===== src/rtl/video_cap_pkg.sv =====
// rtl/video_cap_pkg.sv - shared types, pattern codes, bar colours and widths for the video test pattern generator
package video_cap_pkg;

  typedef enum logic [1:0] {
    ST_IDLE   = 2'd0,
    ST_VBLANK = 2'd1,
    ST_ACTIVE = 2'd2,
    ST_HBLANK = 2'd3
  } tpg_state_e;

  typedef enum logic [1:0] {
    PAT_BARS   = 2'd0,
    PAT_RAMP   = 2'd1,
    PAT_MOVING = 2'd2,
    PAT_SOLID  = 2'd3
  } pattern_e;

  localparam logic [23:0] BAR_WHITE   = 24'hFFFFFF;
  localparam logic [23:0] BAR_YELLOW  = 24'hFFFF00;
  localparam logic [23:0] BAR_CYAN    = 24'h00FFFF;
  localparam logic [23:0] BAR_GREEN   = 24'h00FF00;
  localparam logic [23:0] BAR_MAGENTA = 24'hFF00FF;
  localparam logic [23:0] BAR_RED     = 24'hFF0000;
  localparam logic [23:0] BAR_BLUE    = 24'h0000FF;
  localparam logic [23:0] BAR_BLACK   = 24'h000000;

  localparam int H_ACTIVE_DEF = 1920;
  localparam int V_ACTIVE_DEF = 1080;
  localparam int V_BLANK_DEF  = 45000;

  localparam int X_W     = $clog2(H_ACTIVE_DEF);
  localparam int Y_W     = $clog2(V_ACTIVE_DEF);
  localparam int BLANK_W = $clog2(V_BLANK_DEF);

  function automatic logic [23:0] bar_colour(input logic [2:0] idx);
    case (idx)
      3'd0:    return BAR_WHITE;
      3'd1:    return BAR_YELLOW;
      3'd2:    return BAR_CYAN;
      3'd3:    return BAR_GREEN;
      3'd4:    return BAR_MAGENTA;
      3'd5:    return BAR_RED;
      3'd6:    return BAR_BLUE;
      default: return BAR_BLACK;
    endcase
  endfunction

endpackage


===== src/rtl/video_cap_tpg_pattern.sv =====
// rtl/video_cap_tpg_pattern.sv - combinational pixel function for the test pattern generator
module video_cap_tpg_pattern
  import video_cap_pkg::*;
(
  input  pattern_e    pattern,
  input  logic [7:0]  x,
  input  logic [7:0]  y,
  input  logic [2:0]  bar_idx,
  input  logic [7:0]  frame_cnt,
  input  logic [23:0] solid,
  output logic [23:0] pixel
);

  always_comb begin
    pixel = '0;
    case (pattern)
      PAT_BARS:   pixel = bar_colour(bar_idx);
      PAT_RAMP:   pixel = {x, x, x};
      PAT_MOVING: pixel = {frame_cnt, y, x};
      default:    pixel = solid;
    endcase
  end

endmodule


===== src/rtl/video_cap_tpg.sv =====
// rtl/video_cap_tpg.sv - synthetic AXI4-Stream video source with SOF/EOL framing and VSYNC
module video_cap_tpg
  import video_cap_pkg::*;
#(
  parameter int H_ACTIVE     = H_ACTIVE_DEF,
  parameter int V_ACTIVE     = V_ACTIVE_DEF,
  parameter int H_BLANK      = 280,
  parameter int V_BLANK      = V_BLANK_DEF,
  parameter int VSYNC_CYCLES = 200
) (
  input  logic        axi_aclk,
  input  logic        axi_aresetn,
  input  logic        ctrl_enable,
  input  logic        ctrl_soft_reset,
  input  logic [1:0]  ctrl_pattern,
  input  logic [23:0] ctrl_solid_rgb,
  output logic [23:0] m_axis_tdata,
  output logic        m_axis_tvalid,
  input  logic        m_axis_tready,
  output logic        m_axis_tlast,
  output logic        m_axis_tuser,
  output logic        vid_vsync,
  output logic [15:0] sts_frame_cnt,
  output logic        sts_busy
);

  localparam logic [X_W-1:0]     X_LAST   = X_W'(H_ACTIVE - 1);
  localparam logic [X_W-1:0]     BAR_LAST = X_W'(H_ACTIVE / 8 - 1);
  localparam logic [Y_W-1:0]     Y_LAST   = Y_W'(V_ACTIVE - 1);
  localparam logic [BLANK_W-1:0] VB_LAST  = BLANK_W'(V_BLANK - 1);
  localparam logic [BLANK_W-1:0] HB_LAST  = BLANK_W'(H_BLANK - 1);
  localparam logic [BLANK_W-1:0] VS_LAST  = BLANK_W'(VSYNC_CYCLES - 1);
  localparam logic               VSYNC_ON = (VSYNC_CYCLES > 0);

  tpg_state_e          state, state_d;
  logic [X_W-1:0]      x, x_d, bar_cnt, bar_cnt_d;
  logic [Y_W-1:0]      y, y_d;
  logic [2:0]          bar_idx, bar_idx_d;
  logic [BLANK_W-1:0]  blank_cnt, blank_cnt_d;
  logic [15:0]         frame_cnt, frame_cnt_d;
  pattern_e            pat_q, pat_d, pat_src;
  logic [23:0]         solid_q, solid_d, solid_src, pixel;
  logic                tvalid_d, tlast_d, tuser_d, vsync_d, load, hs;

  assign hs            = m_axis_tvalid && m_axis_tready;
  assign sts_frame_cnt = frame_cnt;
  assign sts_busy      = (state != ST_IDLE);

  // x_d/y_d/bar_idx_d always name the beat that gets loaded when load is set
  always_comb begin
    state_d     = state;
    x_d         = x;
    y_d         = y;
    bar_idx_d   = bar_idx;
    bar_cnt_d   = bar_cnt;
    blank_cnt_d = blank_cnt;
    frame_cnt_d = frame_cnt;
    pat_d       = pat_q;
    solid_d     = solid_q;
    pat_src     = pat_q;
    solid_src   = solid_q;
    tvalid_d    = m_axis_tvalid;
    tlast_d     = m_axis_tlast;
    tuser_d     = m_axis_tuser;
    vsync_d     = 1'b0;
    load        = 1'b0;

    case (state)
      ST_IDLE: begin
        if (ctrl_enable) begin
          state_d     = ST_VBLANK;
          blank_cnt_d = '0;
          vsync_d     = VSYNC_ON;
        end
      end

      ST_VBLANK: begin
        vsync_d   = VSYNC_ON && (blank_cnt < VS_LAST);
        pat_src   = pattern_e'(ctrl_pattern);
        solid_src = ctrl_solid_rgb;
        if (blank_cnt == VB_LAST) begin
          state_d = ST_ACTIVE;
          pat_d   = pattern_e'(ctrl_pattern);
          solid_d = ctrl_solid_rgb;
          load    = 1'b1;
        end else begin
          blank_cnt_d = blank_cnt + 1'b1;
        end
      end

      ST_HBLANK: begin
        if (blank_cnt == HB_LAST) begin
          state_d = ST_ACTIVE;
          load    = 1'b1;
        end else begin
          blank_cnt_d = blank_cnt + 1'b1;
        end
      end

      default: begin
        if (hs) begin
          if (x == X_LAST) begin
            x_d       = '0;
            bar_idx_d = '0;
            bar_cnt_d = '0;
            if (y == Y_LAST) begin
              y_d         = '0;
              frame_cnt_d = frame_cnt + 16'd1;
              blank_cnt_d = '0;
              tvalid_d    = 1'b0;
              tlast_d     = 1'b0;
              tuser_d     = 1'b0;
              if (ctrl_enable) begin
                state_d = ST_VBLANK;
                vsync_d = VSYNC_ON;
              end else begin
                state_d = ST_IDLE;
              end
            end else begin
              y_d = y + 1'b1;
              if (H_BLANK == 0) begin
                load = 1'b1;
              end else begin
                state_d     = ST_HBLANK;
                blank_cnt_d = '0;
                tvalid_d    = 1'b0;
                tlast_d     = 1'b0;
                tuser_d     = 1'b0;
              end
            end
          end else begin
            x_d  = x + 1'b1;
            load = 1'b1;
            if (bar_cnt == BAR_LAST) begin
              bar_idx_d = bar_idx + 3'd1;
              bar_cnt_d = '0;
            end else begin
              bar_cnt_d = bar_cnt + 1'b1;
            end
          end
        end
      end
    endcase

    if (load) begin
      tvalid_d = 1'b1;
      tlast_d  = (x_d == X_LAST);
      tuser_d  = (x_d == '0) && (y_d == '0);
    end
  end

  video_cap_tpg_pattern u_pattern (
    .pattern   (pat_src),
    .x         (x_d[7:0]),
    .y         (y_d[7:0]),
    .bar_idx   (bar_idx_d),
    .frame_cnt (frame_cnt[7:0]),
    .solid     (solid_src),
    .pixel     (pixel)
  );

  // soft reset aborts mid-beat; only safe because the bridge shares it
  always_ff @(posedge axi_aclk) begin
    if (!axi_aresetn || ctrl_soft_reset) begin
      state         <= ST_IDLE;
      x             <= '0;
      y             <= '0;
      bar_idx       <= '0;
      bar_cnt       <= '0;
      blank_cnt     <= '0;
      frame_cnt     <= '0;
      pat_q         <= PAT_BARS;
      solid_q       <= '0;
      m_axis_tdata  <= '0;
      m_axis_tvalid <= 1'b0;
      m_axis_tlast  <= 1'b0;
      m_axis_tuser  <= 1'b0;
      vid_vsync     <= 1'b0;
    end else begin
      state         <= state_d;
      x             <= x_d;
      y             <= y_d;
      bar_idx       <= bar_idx_d;
      bar_cnt       <= bar_cnt_d;
      blank_cnt     <= blank_cnt_d;
      frame_cnt     <= frame_cnt_d;
      pat_q         <= pat_d;
      solid_q       <= solid_d;
      m_axis_tvalid <= tvalid_d;
      m_axis_tlast  <= tlast_d;
      m_axis_tuser  <= tuser_d;
      vid_vsync     <= vsync_d;
      if (load) m_axis_tdata <= pixel;
    end
  end

endmodule


===== config.mk =====
export PLATFORM = ihp-sg13g2
export DESIGN_NAME = video_cap_tpg
export DESIGN_NICKNAME = d
export VERILOG_FILES = /design/src/rtl/video_cap_pkg.sv /design/src/rtl/video_cap_tpg_pattern.sv /design/src/rtl/video_cap_tpg.sv
export SDC_FILE = /design/constraint.sdc
export NUM_CORES = 1
export LEC_CHECK = 0
export ABC_CLOCK_PERIOD_IN_PS = 2200
export BUFFER_PORTS_ARGS = -buffer_cell sg13g2_buf_4
export CAP_MARGIN = 40
export CORE_MARGIN = 22
export CORE_UTILIZATION = 50
export CTS_BUF_LIST = sg13g2_buf_16
export DETAILED_ROUTE_END_ITERATION = 10
export PLACE_DENSITY = 0.71
export SLEW_MARGIN = 5
export SYNTH_ARGS = -nofsm -noshare
export SYNTH_HDL_FRONTEND = slang
export SYNTH_SLANG_ARGS = --single-unit

===== constraint.sdc =====
create_clock -name axi_aclk -period 2.2 [get_ports axi_aclk]
set_clock_uncertainty 0.1 [all_clocks]
set_input_delay 0.11 -clock axi_aclk [delete_from_list [all_inputs] [get_ports axi_aclk]]
set_output_delay 0.11 -clock axi_aclk [all_outputs]
set_load 0.005 [all_outputs]

# Word-level counts from Yosys, hierarchy flattened
# Index checks and enable logic that the tools add are counted.
word_totals:
  ff_bits: 124
  in_bits: 31
  elab_cells: 112
classes:
  add_sub_neg: 6
  n_lt_le_gt_ge: 1
  eq_ne: 22
  mux: 47
  n_bitwise: 1
  n_reduce_logical: 21
ops:
  columns: ["op", "n"]
  rows:
  - ["24-bit case mux with 7 select lines", 1]
  - ["11-bit two-way mux", 9]
  - ["16-bit two-way mux", 5]
  - ["24-bit case mux with 3 select lines", 1]
  - ["16-bit case mux with 3 select lines", 1]
  - ["11-bit by 1-bit adder with 11-bit output, second input constant", 3]
  - ["11-bit equality test, second input constant", 3]
  - ["16-bit by 1-bit adder with 16-bit output, second input constant", 2]
  - ["24-bit two-way mux", 1]
  - ["11-bit zero test", 2]
  - ["16-bit equality test, second input constant", 1]
  - ["16-bit by 9-bit equality test with 1-bit output, second input constant", 1]
  - ["16-bit by 8-bit less-than comparator with 1-bit output, second input constant", 1]
  - ["1-bit two-way mux", 15]
  - ["2-bit two-way mux", 7]
  - ["3-bit two-way mux", 4]
  - ["11-bit by 8-bit equality test with 1-bit output, second input constant", 1]
  - ["2-bit != test, second input constant", 5]
  - ["5-bit AND reduction", 2]
  - ["3-bit equality test, second input constant", 3]
  - ["4-bit nonzero test", 2]
  - ["3-bit by 2-bit equality test with 1-bit output, second input constant", 2]
  - ["1-bit case mux with 3 select lines", 2]
  - ["2-bit case mux with 3 select lines", 1]
  - ["16 further kinds", 23]

# Logic depth before layout (Yosys ltp)
# Gate-level depths: netlist of run 1.
logic_depth:
  ltp_word: 8
  depth_mapped: 12
  mapped_depth_nobuf: 7

# Cells and area by module
# From an unflattened synthesis of run 1, not the netlist that was laid out.
hier_totals:
  cells_unflattened: 835
  area_unflattened_um2: 12962.0
by_module_without_submodules:
  columns: ["module", "instances", "cells_per_inst", "area_each_um2", "seq_area_each_um2"]
  rows:
  - ["video_cap_tpg", 1, 716, 11844.4, 6074.6]
  - ["video_cap_tpg_pattern", 1, 119, 1117.7, 0.0]

# Worst setup path after synthesis of run 1
# No wires, ideal clock.
synth_path:
  path_kind: "register to register"
  startpoint: "reg x[1]"
  endpoint: "reg blank_cnt[14]"
  arrival_time_ns: 1.519
  required_ns: 1.979
  slack_ns: 0.459
  stages_incl_launch_ff: 13
  n_path_buf: 5
  synth_period_minus_slack_ns: 1.741
  path_cell_list: "dfrbpq_1 -> buf_8 -> nand4_1 -> buf_4 -> or4_2 -> buf_4 -> o21ai_1 -> buf_2 -> and3_1 -> buf_4 -> nand4_1 -> xor2_1 -> nor2_1"
synth_via:
  elab_chain_cells: 3
synth_lines:
  columns: ["item", "line", "text"]
  rows:
  - ["start: declaration", "video_cap_tpg.sv:36", "logic [X_W-1:0] x, x_d, bar_cnt, bar_cnt_d;"]
  - ["start signal: assignment", "video_cap_tpg.sv:166", "x <= '0;"]
  - ["start signal: assignment", "video_cap_tpg.sv:181", "x <= x_d;"]
  - ["11-bit equality test", "video_cap_tpg.sv:102", "if (x == X_LAST) begin"]
  - ["4-bit nonzero test (no line)", null, null]
  - ["5-bit AND reduction (no line)", null, null]
  - ["end signal: assignment", "video_cap_tpg.sv:185", "blank_cnt <= blank_cnt_d;"]
  - ["end: declaration", "video_cap_tpg.sv:39", "logic [BLANK_W-1:0] blank_cnt, blank_cnt_d;"]
# No other way between the ends.
# A chain may end at the register's enable or synchronous reset.

# Final worst setup path of run 1
layout_path:
  startpoint: "reg blank_cnt[8]"
  endpoint: "reg solid_q[6]"
layout_via:
  elab_chain_cells: 2
layout_lines:
  columns: ["item", "line", "text"]
  rows:
  - ["16-bit equality test", "video_cap_tpg.sv:81", "if (blank_cnt == VB_LAST) begin"]
  - ["2-bit AND reduction (no line)", null, null]
  - ["end signal: assignment", "video_cap_tpg.sv:188", "solid_q <= solid_d;"]
  - ["end: declaration", "video_cap_tpg.sv:42", "logic [23:0] solid_q, solid_d, solid_src, pixel;"]
# No other way between the ends.

==> results of run 1 <==
state kept, by name (all words and copies together) (netlist names), 3 cells and up:
signal         flops
bar_cnt           11
sts_frame_cnt     16
blank_cnt         16
m_axis_tdata      24
y                 11
solid_q           24
bar_idx            3
x                 11
layout make-up:
class                           count  area (µm²)
Multi-Input combinational cell    573        5600
Fill cell                        1095        7290
Inverter                           23         125
Timing Repair Buffer              168        2020
Tie cell                          124         900
Clock inverter                      4        21.8
Sequential cell                   124        6070
Clock buffer                       49        2220
path summary, 6_finish.rpt:
| path | startpoint | cells after the start | endpoint | slack, ns |
|---|---|---|---|---|
| hold / removal | axi_aresetn | 3 | sts_frame_cnt[6] | 0.04 |
| hold reg to reg | solid_q[9] | 2 | solid_q[9] | 0.19 |
| setup reg to reg | blank_cnt[8] | 8 | solid_q[6] | 0.12 |
| setup / recovery | blank_cnt[8] | 8 | solid_q[6] | 0.12 |
Yosys cell counts (2+ instances only):
library cell / n
dfrbpq_1: 124
nand2_1: 115
nor2_1: 86
a21oi_1: 66
o21ai_1: 47
buf_1: 37
nand3_1: 37
xor2_1: 37
a22oi_1: 26
xnor2_1: 25
inv_1: 23
and2_1: 19
nand4_1: 19
mux2_1: 18
nor4_1: 14
nor3_1: 13
buf_2: 11
nand2b_1: 9
nor2b_1: 9
buf_4: 5
and3_1: 4
or4_1: 4
nor4_2: 3
or3_1: 3
a21o_1: 2
a21oi_2: 2
a221oi_1: 2
and4_1: 2
nand3b_1: 2
nor2_2: 2
or2_1: 2
repair_timing:
item,CTS,global route
setup endpoints to repair,0,2
hold buffers,27,0
setup buffers,0,4
endpoints found under the hold margin,27,0
critical path, cell delays in order (launching register included):
cell and delay [ns]:
dfrbpq_1 0.23, and4_1 0.22, nand3_1 0.16, nor4_1 0.44
buf_1 0.25, buf_1 0.17, buf_1 0.19, nand2_1 0.10
a21oi_1 0.09
layout by cell type (no fill, tap or decap), types with 2 or more instances in the layout:
master and n:
a21o_1 2, nor4_2 3, buf_1 61, nand2b_1 9
a221oi_1 2, xor2_1 37, inv_1 27, a22oi_1 26
nand3_1 37, buf_2 5, dfrbpq_1 124, or4_1 4
buf_16 49, and2_1 19, nand2_1 115, or2_1 2
nor2_1 86, and3_1 4, nand3b_1 2, a21oi_2 2
buf_4 75, nor2b_1 9, xnor2_1 25, o21ai_1 47
or3_1 3, nor2_2 2, a21oi_1 66, and4_1 2
mux2_1 18, nor3_1 13, tiehi 124, dlygate4sd3_1 27
nand4_1 19, nor4_1 14
power by group:
group / internal [mW] / switching (mW)
Sequential: 3.06 / 0.00212
Clock: 3.22 / 1.03
Combinational: 0.0827 / 0.103
routing by layer:
layer	share of wire [%]	track usage, %	vias up
Metal2	54	22.8	2681
Metal4	3.0	0	2
Metal5	0.19	0	-
Metal1	-	-	3192
Metal3	43	14.2	127
kinds of logic (layout without fill, tap and decap cells):
kind of cell    Yosys count  after routing  share of synthesized area, %
compound gates          145            145                          11.3
xor+xnor                 62             62                          7.33
buf+inv                  77            244                          4.81
flops                   124            124                          49.5
mux                      18             18                          2.66
other cells               1            124                        0.0591
simple gates            348            348                          24.3
through the flow:
step	hold slack (ns)	total power, mW
finish	0.0413	7.51
global route	0.0191	7.67
detailed placement	0.186	3.23
global placement	0.181	3.23
floorplan	0.120	3.17
CTS	0.0249	7.52
==> out/results.ini, run 1 <==
[sta]
rsz0062_at_grt = no
tns_ns = 0
slew_violations = 0
worstMarginPinSlew_ns = 0.462
report.final.setup_viol = 0
max_freq_mhz = 482
setup_ws_ns = 0.123
hold_violations = 0
drv_fanout = 1
period_needed_ns = 2.08
finalCritPeriodShare_pct = 94.4
maxSlewHeadroom_pct = 81.6

[global_routing]
track_usage_pct = 9.00
grt_max_degree = 17
grt_pass1_vias = 6180
grt-ovfl-total = 0
antenna_found_initial = 0
grt_pass1_wl_mm = 40.7

[status]
outcome = finished, violations left
violations = max-fanout violations

[placed_design]
place_congestion = 0.507
port_buffers = 75
dp_worst_setup_slack_ns = 0.185
placed_cell_area_um2 = 14200
dp.cells = 981
dp_hpwl_mm = 19.8

[cts]
cts_made_buffers = 49
cts_tree = done
clk_pin_slew_ns = 0.02
ctsResizeCount = 0
clock_sinks = 124
insertion_delay_ns = 0.30
cts_root_buf = buf_16
cts_buffer_depth = 3
htreeDepth = 5

[yosys]
synthTopCellsByArea = dfrbpq_1 50%, nand2_1 6.8%, nor2_1 5.1%, a21oi_1 4.9%, xor2_1 4.4%
netlist.area_leader.share_pct = 49.5
syn_area_um2 = 12300
synth-seq-cells = 124
syn_inst = 775
ys_warn_count = 1
synth_cell_types = 38
ys_seq_area_share_pct = 49.5
yosys.area.top_type = dfrbpq_1
ys.flop_type = dfrbpq_1
synth.avg_cell_area_um2 = 15.8

[power]
leakage_nw = 591
p_per_area_nw_per_um2 = 443
peakVddDrop_v = 0.0128

[finish]
diodes = 0
finish.instance_area_um2 = 17000
area_growth_pct = 38.2
finalNetCount = 1094
fin_cells = 1065
drive_above_1_share_pct = 13.2
post-route-util_pct = 69.9

[setup_path]
critPathCaptureType = flop
arrival_ns = 2.14
path_class = flop to flop
startpoint_type = flop
required_ns = 2.26
critPathMaxFanout = 8

[run]
drv_cap = 0

[detailed_routing]
wl_metal2_mm = 14.2
drtPass1Iterations = 4
wl_metal3_mm = 11.2
routedWlPerCell_um = 24.6
ant_nets = 0
routed_via_density = 5.64
drc_errors = 0
dr_wl_metal4_um = 783
totalWireLength_mm = 26.2
initialDrtViolationCount = 331
vias = 6002

[floorplanning]
io_pins = 76
die_area_um2 = 40300
die_y_um = 201
num_rows = 41
start_util_pct = 50.6
die_w_um = 201
tap_cells = 0
core_um2 = 24300

[worst_hold_path]
hold_class = primary input to flop

(Power assumes the default switching activity.)
==> run 2, diff against run 1 <==
--- a/config.mk
+++ b/config.mk
@@ -17,3 +17,4 @@
 export SYNTH_ARGS = -nofsm -noshare
 export SYNTH_HDL_FRONTEND = slang
+export SYNTH_HIERARCHICAL = 1
 export SYNTH_SLANG_ARGS = --single-unit
--- a/constraint.sdc
+++ b/constraint.sdc
@@ -3,3 +3,3 @@
 set_input_delay 0.11 -clock axi_aclk [delete_from_list [all_inputs] [get_ports axi_aclk]]
 set_output_delay 0.11 -clock axi_aclk [all_outputs]
-set_load 0.005 [all_outputs]
+set_load 0.02 [all_outputs]
==> run 2 against run 1 <==
  * The run still ends with max-fanout violations unresolved
  * Sequential power hardly changed
  * Routed wire length is 4.6% higher
  * Cell count is 5.9% higher
  * Count of clock-buffer cells in the layout stayed put
  * Register-to-register slack better by 0.06 ns
  * Global-route usage hardly changed
  * Design area is 4.0% higher
  * Critical path depth is 2 higher
  * Total power is 0.39% higher
  * Highest routed layer unchanged
  * Flip-flop and latch count stayed put
  * Critical endpoint is now m_axis_tdata[16]
==> out/results.ini, run 2 <==
[floorplanning]
die_area_um2 = 42000  ; +4.4%
tap_cells = 0  ; unchanged
io_pins = 76  ; unchanged
core_um2 = 25500  ; +5.3%
num_rows = 42  ; +2.4%
die_w_um = 205  ; +2.2%
start_util_pct = 50.8  ; +0.17 points
die_y_um = 205  ; +2.2%

[setup_path]
reg2reg_from = blank_cnt[1]
path_class = flop to flop
critPathCaptureType = flop
arrival_ns = 2.07  ; -0.07 ns
critPathMostFrequentCell = buf_1
worstPathCellList = and3_1 > nand4_1 > nor4_2 > nor2_1 > nand2b_1 > buf_8 > buf_1 > buf_1 > nand2_1 > a21oi_1
required_ns = 2.25  ; about the same
critPathMaxFanout = 8  ; unchanged
startpoint_type = flop
crit_path_start = blank_cnt[1]
max_stage_delay_ns = 0.22  ; -0.22 ns
cp_slowest_cell = dfrbpq_1
ff2ff_setup_slack_ns = 0.18  ; +0.06 ns

[status]
violations = max-fanout violations
outcome = finished, violations left

[yosys]
synthTopCellsByCount = 134 x nand2_1, 124 x dfrbpq_1, 115 x a21oi_1
syn_area_um2 = 13000  ; +5.6%
synth.most_common_cell = nand2_1
synth_cell_types = 37  ; -2.6%
yosys.area_share.simple_pct = 28.2  ; +3.9 points
synthMuxAreaShare_pct = 4.06  ; +1.4 points
yosys.area.top_type = dfrbpq_1
synthXorXnorAreaFrac_pct = 6.61  ; -0.73 points
synthTopCellsByArea = dfrbpq_1 47%, a21oi_1 8.0%, nand2_1 7.5%, xor2_1 4.5%, mux2_1 4.1%
ys_seq_area_share_pct = 46.9  ; -2.6 points
syn_inst = 835  ; +7.7%
synth_compound_area_share_pct = 9.38  ; -2.0 points
ys.flop_type = dfrbpq_1
synth_comb_area_leader = simple AND/OR/NAND/NOR gates
synth-seq-cells = 124  ; unchanged
netlist.area_leader.share_pct = 46.9  ; -2.6 points
ys_warn_count = 4  ; +3
synth.avg_cell_area_um2 = 15.5  ; -2.0%

[sta]
maxSlewHeadroom_pct = 86.2  ; +4.6 points
hold_violations = 0  ; unchanged
report.final.setup_viol = 0  ; unchanged
worstMarginPinSlew_ns = 0.347  ; -0.115 ns
drv_fanout = 1  ; unchanged
max_freq_mhz = 495  ; +2.9%
setup_ws_ns = 0.181  ; +0.0583 ns
finalCritPeriodShare_pct = 91.8  ; -2.7 points
slew_violations = 0  ; unchanged
period_needed_ns = 2.02  ; -0.0583 ns
hold_slack_ns = 0.0397  ; -0.00168 ns

[global_routing]
grt_pass1_vias = 6568  ; +6.3%
grt_max_degree = 17  ; unchanged
grt_pass1_wl_mm = 43.9  ; +7.9%
track_usage_pct = 8.98  ; -0.018 points
antenna_found_initial = 0  ; unchanged
grt-ovfl-total = 0  ; unchanged

[detailed_routing]
totalWireLength_mm = 27.5  ; +4.6%
vias = 6483  ; +8.0%
drtPass1Iterations = 5  ; +1
routedWlPerCell_um = 24.3  ; -1.2%
drc_errors = 0  ; unchanged
ant_nets = 0  ; unchanged
initialDrtViolationCount = 353  ; +6.6%
routed_via_density = 5.75  ; +2.0%

[power]
leakage_nw = 618  ; +4.6%
p_per_area_nw_per_um2 = 427  ; -3.5%
peakVddDrop_v = 0.0122  ; -5.0%

[finish]
final_common_cell = nand2_1
post-route-util_pct = 69.1  ; -0.83 points
diodes = 0  ; unchanged
drive_above_1_share_pct = 12.9  ; -0.30 points
finalNetCount = 1157  ; +5.8%
final_cell_mix = 133 x nand2_1, 124 x dfrbpq_1, 124 x tiehi
area_growth_pct = 36.1
reg_top3 = m_axis_tdata x24, solid_q x24

[run]
drv_cap = 0  ; unchanged

[placed_design]
place_congestion = 0.509  ; +0.45%
port_buffers = 75  ; unchanged
dp_worst_setup_slack_ns = -0.0143  ; -0.200 ns
dp_hpwl_mm = 20.7  ; +4.4%

[cts]
cts_tree = done
insertion_delay_ns = 0.29  ; about the same
cts_buffer_depth = 3  ; unchanged
clock_sinks = 124  ; unchanged
htreeDepth = 5  ; unchanged
clk_pin_slew_ns = 0.02  ; about the same
cts_made_buffers = 49  ; unchanged
cts_root_buf = buf_16

[worst_hold_path]
hold_class = primary input to flop
min_from = ctrl_soft_reset

-- run 2: changes by cell type in the layout (fill, tap and decap cells not counted), sizes merged, moves of 17 or more --
cell	previous run	this run
nand2	116	134
a22oi	26	1
and2	19	56
nor3	14	41
a21oi	68	115
o21ai	47	12
nor2	88	71
-- run 2: routing by layer --
metal   track usage, %  up-vias  wire, µm
Metal5               0        -        31
Metal3            13.7      199     11700
Metal2            23.2     2895     14700
Metal4          0.0845        7      1050
Metal1               -     3382         -
-- run 2: what timing repair did --
action                                 CTS  global route
setup endpoints to repair                8             8
setup buffers                            0             1
pin swaps                                0             1
endpoints found under the hold margin   28             0
resized for setup                        1             2
hold buffers                            27             0
gates cloned                             0             0
-- run 2: cell type report --
cell class	count	area (µm²)
clock buffers	49	2220
clock inverters	4	21.8
fillers	1231	7880
inverters	12	65.3
multi-input cells	639	6270
flip-flops and latches	124	6070
tie cells	124	900
repair buffers	176	2090
-- run 2: power breakdown --
part / total, mW / switching [mW] / internal (mW)
logic: 0.189 / 0.103 / 0.0864
clock network: 4.28 / 1.06 / 3.22
registers: 3.06 / 0.00196 / 3.06
total: 7.54 / 1.16 / 6.37
-- run 2: critical path: cells and delay by family (launching register included) --
kind,cells,cell delay (ns)
AO/OA/AOI/OAI,1,0.10
AND/OR/NAND/NOR,6,1.01
flip-flops,1,0.22
buffers and inverters,3,0.45
-- run 2: final timing paths --
kind	to	cells after the start
setup / recovery	m_axis_tdata[16]	10
hold / removal	bar_idx[0]	3
setup reg to reg	m_axis_tdata[16]	10
hold reg to reg	m_axis_tdata[6]	2
-- run 2: cell families after synthesis --
kind of cell | after synthesis
flops | 124
buf+inv | 71
simple gates | 419
xor+xnor | 59
compound gates | 132
other cells | 1
mux | 29
-- run 2: per-stage QoR --
step           setup TNS [ns]  instances  instance area, µm²  total power [mW]
2_1_floorplan               0        958               13900              3.18
3_3_place_gp                0       1045               14900              3.24
3_5_place_dp          -0.0143       1047               14900              3.24
4_1_cts                     0       1127               17600              7.55
5_1_grt             -0.000603       1128               17600              7.70
6_report                    0       1128               17600              7.54
==> run 3, diff against run 2 <==
Settings changed: BUFFER_PORTS_ARGS -buffer_cell sg13g2_buf_4 to not set, DONT_BUFFER_PORTS set to 1, PLACE_DENSITY 0.71 to 0.67.
==> run 3 against run 2 <==
  * Sequential power about the same
  * Worst setup slack worse by 0.014 ns
  * Hold slack worse by 0.038 ns
  * Non-clock buffer count down 67
  * Register-to-register slack about the same
  * Via count down 6.0%
  * Cell count down 5.9%
  * Critical endpoint is now m_axis_tdata[14]
  * Critical path type unchanged
  * The flow still finishes with violations (max-fanout violations)
==> out/results.ini, run 3 (synthesis gave the netlist of run 2 again) <==
[sta]
max_freq_mhz = 492  ; -0.68%
maxSlewHeadroom_pct = 83.4  ; -2.8 points
worstMarginPinSlew_ns = 0.417  ; +0.0699 ns
rsz0062_at_grt = no
drv_fanout = 1  ; unchanged
hold_violations = 0  ; unchanged
finalCritPeriodShare_pct = 92.4  ; +0.63 points
setup_ws_ns = 0.168  ; -0.0139 ns
report.final.setup_viol = 0  ; unchanged
slew_violations = 0  ; unchanged
tns_ns = 0  ; unchanged
period_needed_ns = 2.03  ; +0.0139 ns

[global_routing]
antenna_found_initial = 0  ; unchanged
grt_pass1_wl_mm = 42.2  ; -3.9%
track_usage_pct = 8.74  ; -0.25 points
grt_max_degree = 17  ; unchanged
grt-ovfl-total = 0  ; unchanged
grt_pass1_vias = 6365  ; -3.1%

[floorplanning]
die_area_um2 = 42000  ; unchanged
io_pins = 76  ; unchanged
core_um2 = 25500  ; unchanged
num_rows = 42  ; unchanged
die_y_um = 205  ; unchanged
tap_cells = 0  ; unchanged
start_util_pct = 50.8  ; unchanged
die_w_um = 205  ; unchanged

[power]
p_seq_share_pct = 40.9  ; +0.2 points
p_per_area_nw_per_um2 = 451  ; +5.5%
peakVddDrop_v = 0.00929  ; -24%
sw_frac_of_total_pct = 15.1  ; -0.28 points
power_mw = 7.48  ; -0.70%
p_sw_mw = 1.13  ; -2.5%
p_clk_share_pct = 57.0  ; +0.2 points
leakage_nw = 666  ; +7.7%
internal_power_mw = 6.35  ; -0.37%
power_frac_comb_pct = 2.1  ; -0.4 points

[cts]
cts_made_buffers = 49  ; unchanged
clk_pin_slew_ns = 0.02  ; about the same
clock_sinks = 124  ; unchanged
cts_setup_buffers = 0  ; unchanged
cts_tree = done
hold_buffers = 28  ; +3.7%
htreeDepth = 5  ; unchanged
ctsResizeCount = 0  ; -1
cts_root_buf = buf_16
insertion_delay_ns = 0.29  ; about the same
cts_buffer_depth = 3  ; unchanged

[status]
outcome = finished, violations left
violations = max-fanout violations

[finish]
fin_cells = 1061  ; -5.9%
finalNetCount = 1090  ; -5.8%
post-route-util_pct = 65.1  ; -4.1 points
drive_above_1_share_pct = 6.31  ; -6.6 points
final_common_cell = nand2_1
area_growth_pct = 28.1
n_fill_cell = 1265  ; +2.8%
final_cell_mix = 134 x nand2_1, 124 x dfrbpq_1, 124 x tiehi
diodes = 0  ; unchanged
reg_top3 = m_axis_tdata x24, solid_q x24

[setup_path]
max_stage_delay_ns = 0.33  ; +0.11 ns
startpoint_type = flop
path_class = flop to flop
worstPathCellList = buf_1 > nand2b_2 > nor4_1 > nand3_1 > xor2_1 > inv_1 > nor2b_1 > a21oi_1 > a21oi_1 > nand2_1 > a21oi_1
crit_family = simple AND/OR/NAND/NOR gates
critical_path_buf_inv_count = 2  ; -1
cp_slowest_cell = nor4_1
required_ns = 2.26  ; about the same
arrival_ns = 2.09  ; +0.02 ns
critPathCaptureType = flop
critPathMostFrequentCell = a21oi_1
critPathMaxFanout = 8  ; unchanged

[placed_design]
place_congestion = 0.512  ; +0.41%
port_buffers = 0  ; -100%
dp_hpwl_mm = 19.8  ; -4.2%
dp_worst_setup_slack_ns = 0.264  ; +0.279 ns
dp.cells = 980  ; -6.4%

[worst_hold_path]
hold_class = primary input to flop

[run]
drv_cap = 0  ; unchanged

[detailed_routing]
drc_errors = 0  ; unchanged
totalWireLength_mm = 26.6  ; -3.2%
vias = 6096  ; -6.0%
drtPass1Iterations = 4  ; -1
initialDrtViolationCount = 230  ; -35%
routed_via_density = 5.75  ; about the same
routedWlPerCell_um = 25.0  ; +2.9%
ant_nets = 0  ; unchanged

[run 3: changes by cell type in the layout (fill, tap and decap cells not counted), sizes merged]
cell,previous run,this run
buf,198,130
dlygate4sd3,27,28
[run 3: worst paths after layout]
path                                  start          endpoint  slack [ns]  cells after the start
worst max-delay path               state[1]  m_axis_tdata[14]        0.17                     11
worst min-delay path            axi_aresetn        bar_idx[0]       0.002                      2
worst max register to register     state[1]  m_axis_tdata[14]        0.17                     11
worst min register to register   solid_q[6]        solid_q[6]        0.19                      2
[run 3: power groups by stage]
stage | clock (mW) | combinational (mW) | sequential [mW]
after floorplan | 0 | 0.0973 | 3.08
after global placement | 0 | 0.119 | 3.08
after detailed placement | 0 | 0.119 | 3.08
after CTS | 4.29 | 0.152 | 3.06
after global routing | 4.40 | 0.173 | 3.06
final | 4.26 | 0.156 | 3.06
[run 3: cell type report]
| cell class | count | area (µm²) | share of cell area [%] |
|---|---|---|---|
| tie | 124 | 900 | 5.42 |
| inverter | 12 | 65.3 | 0.393 |
| clock inverter | 4 | 21.8 | 0.131 |
| clock buffer | 49 | 2220 | 13.4 |
| multi-input combinational | 639 | 6250 | 37.6 |
| timing repair buffer | 109 | 1070 | 6.46 |
| sequential | 124 | 6070 | 36.6 |
[run 3: through the flow]
step / instance area, µm² / hold WS [ns]
final: 16600 / 0.00197
after global routing: 16600 / 0.00399
after CTS: 16600 / 0.00637
after detailed placement: 13900 / 0.126
after global placement: 13900 / 0.122
after floorplan: 13900 / 0.120
[run 3: metal layers]
layer | vias up | GRT usage (%) | wire (µm)
Metal1 | 3252 | - | -
Metal2 | 2739 | 21.7 | 13900
Metal3 | 105 | 13.8 | 11900
Metal4 | 0 | 0.275 | 750
Metal5 | - | 0 | 0
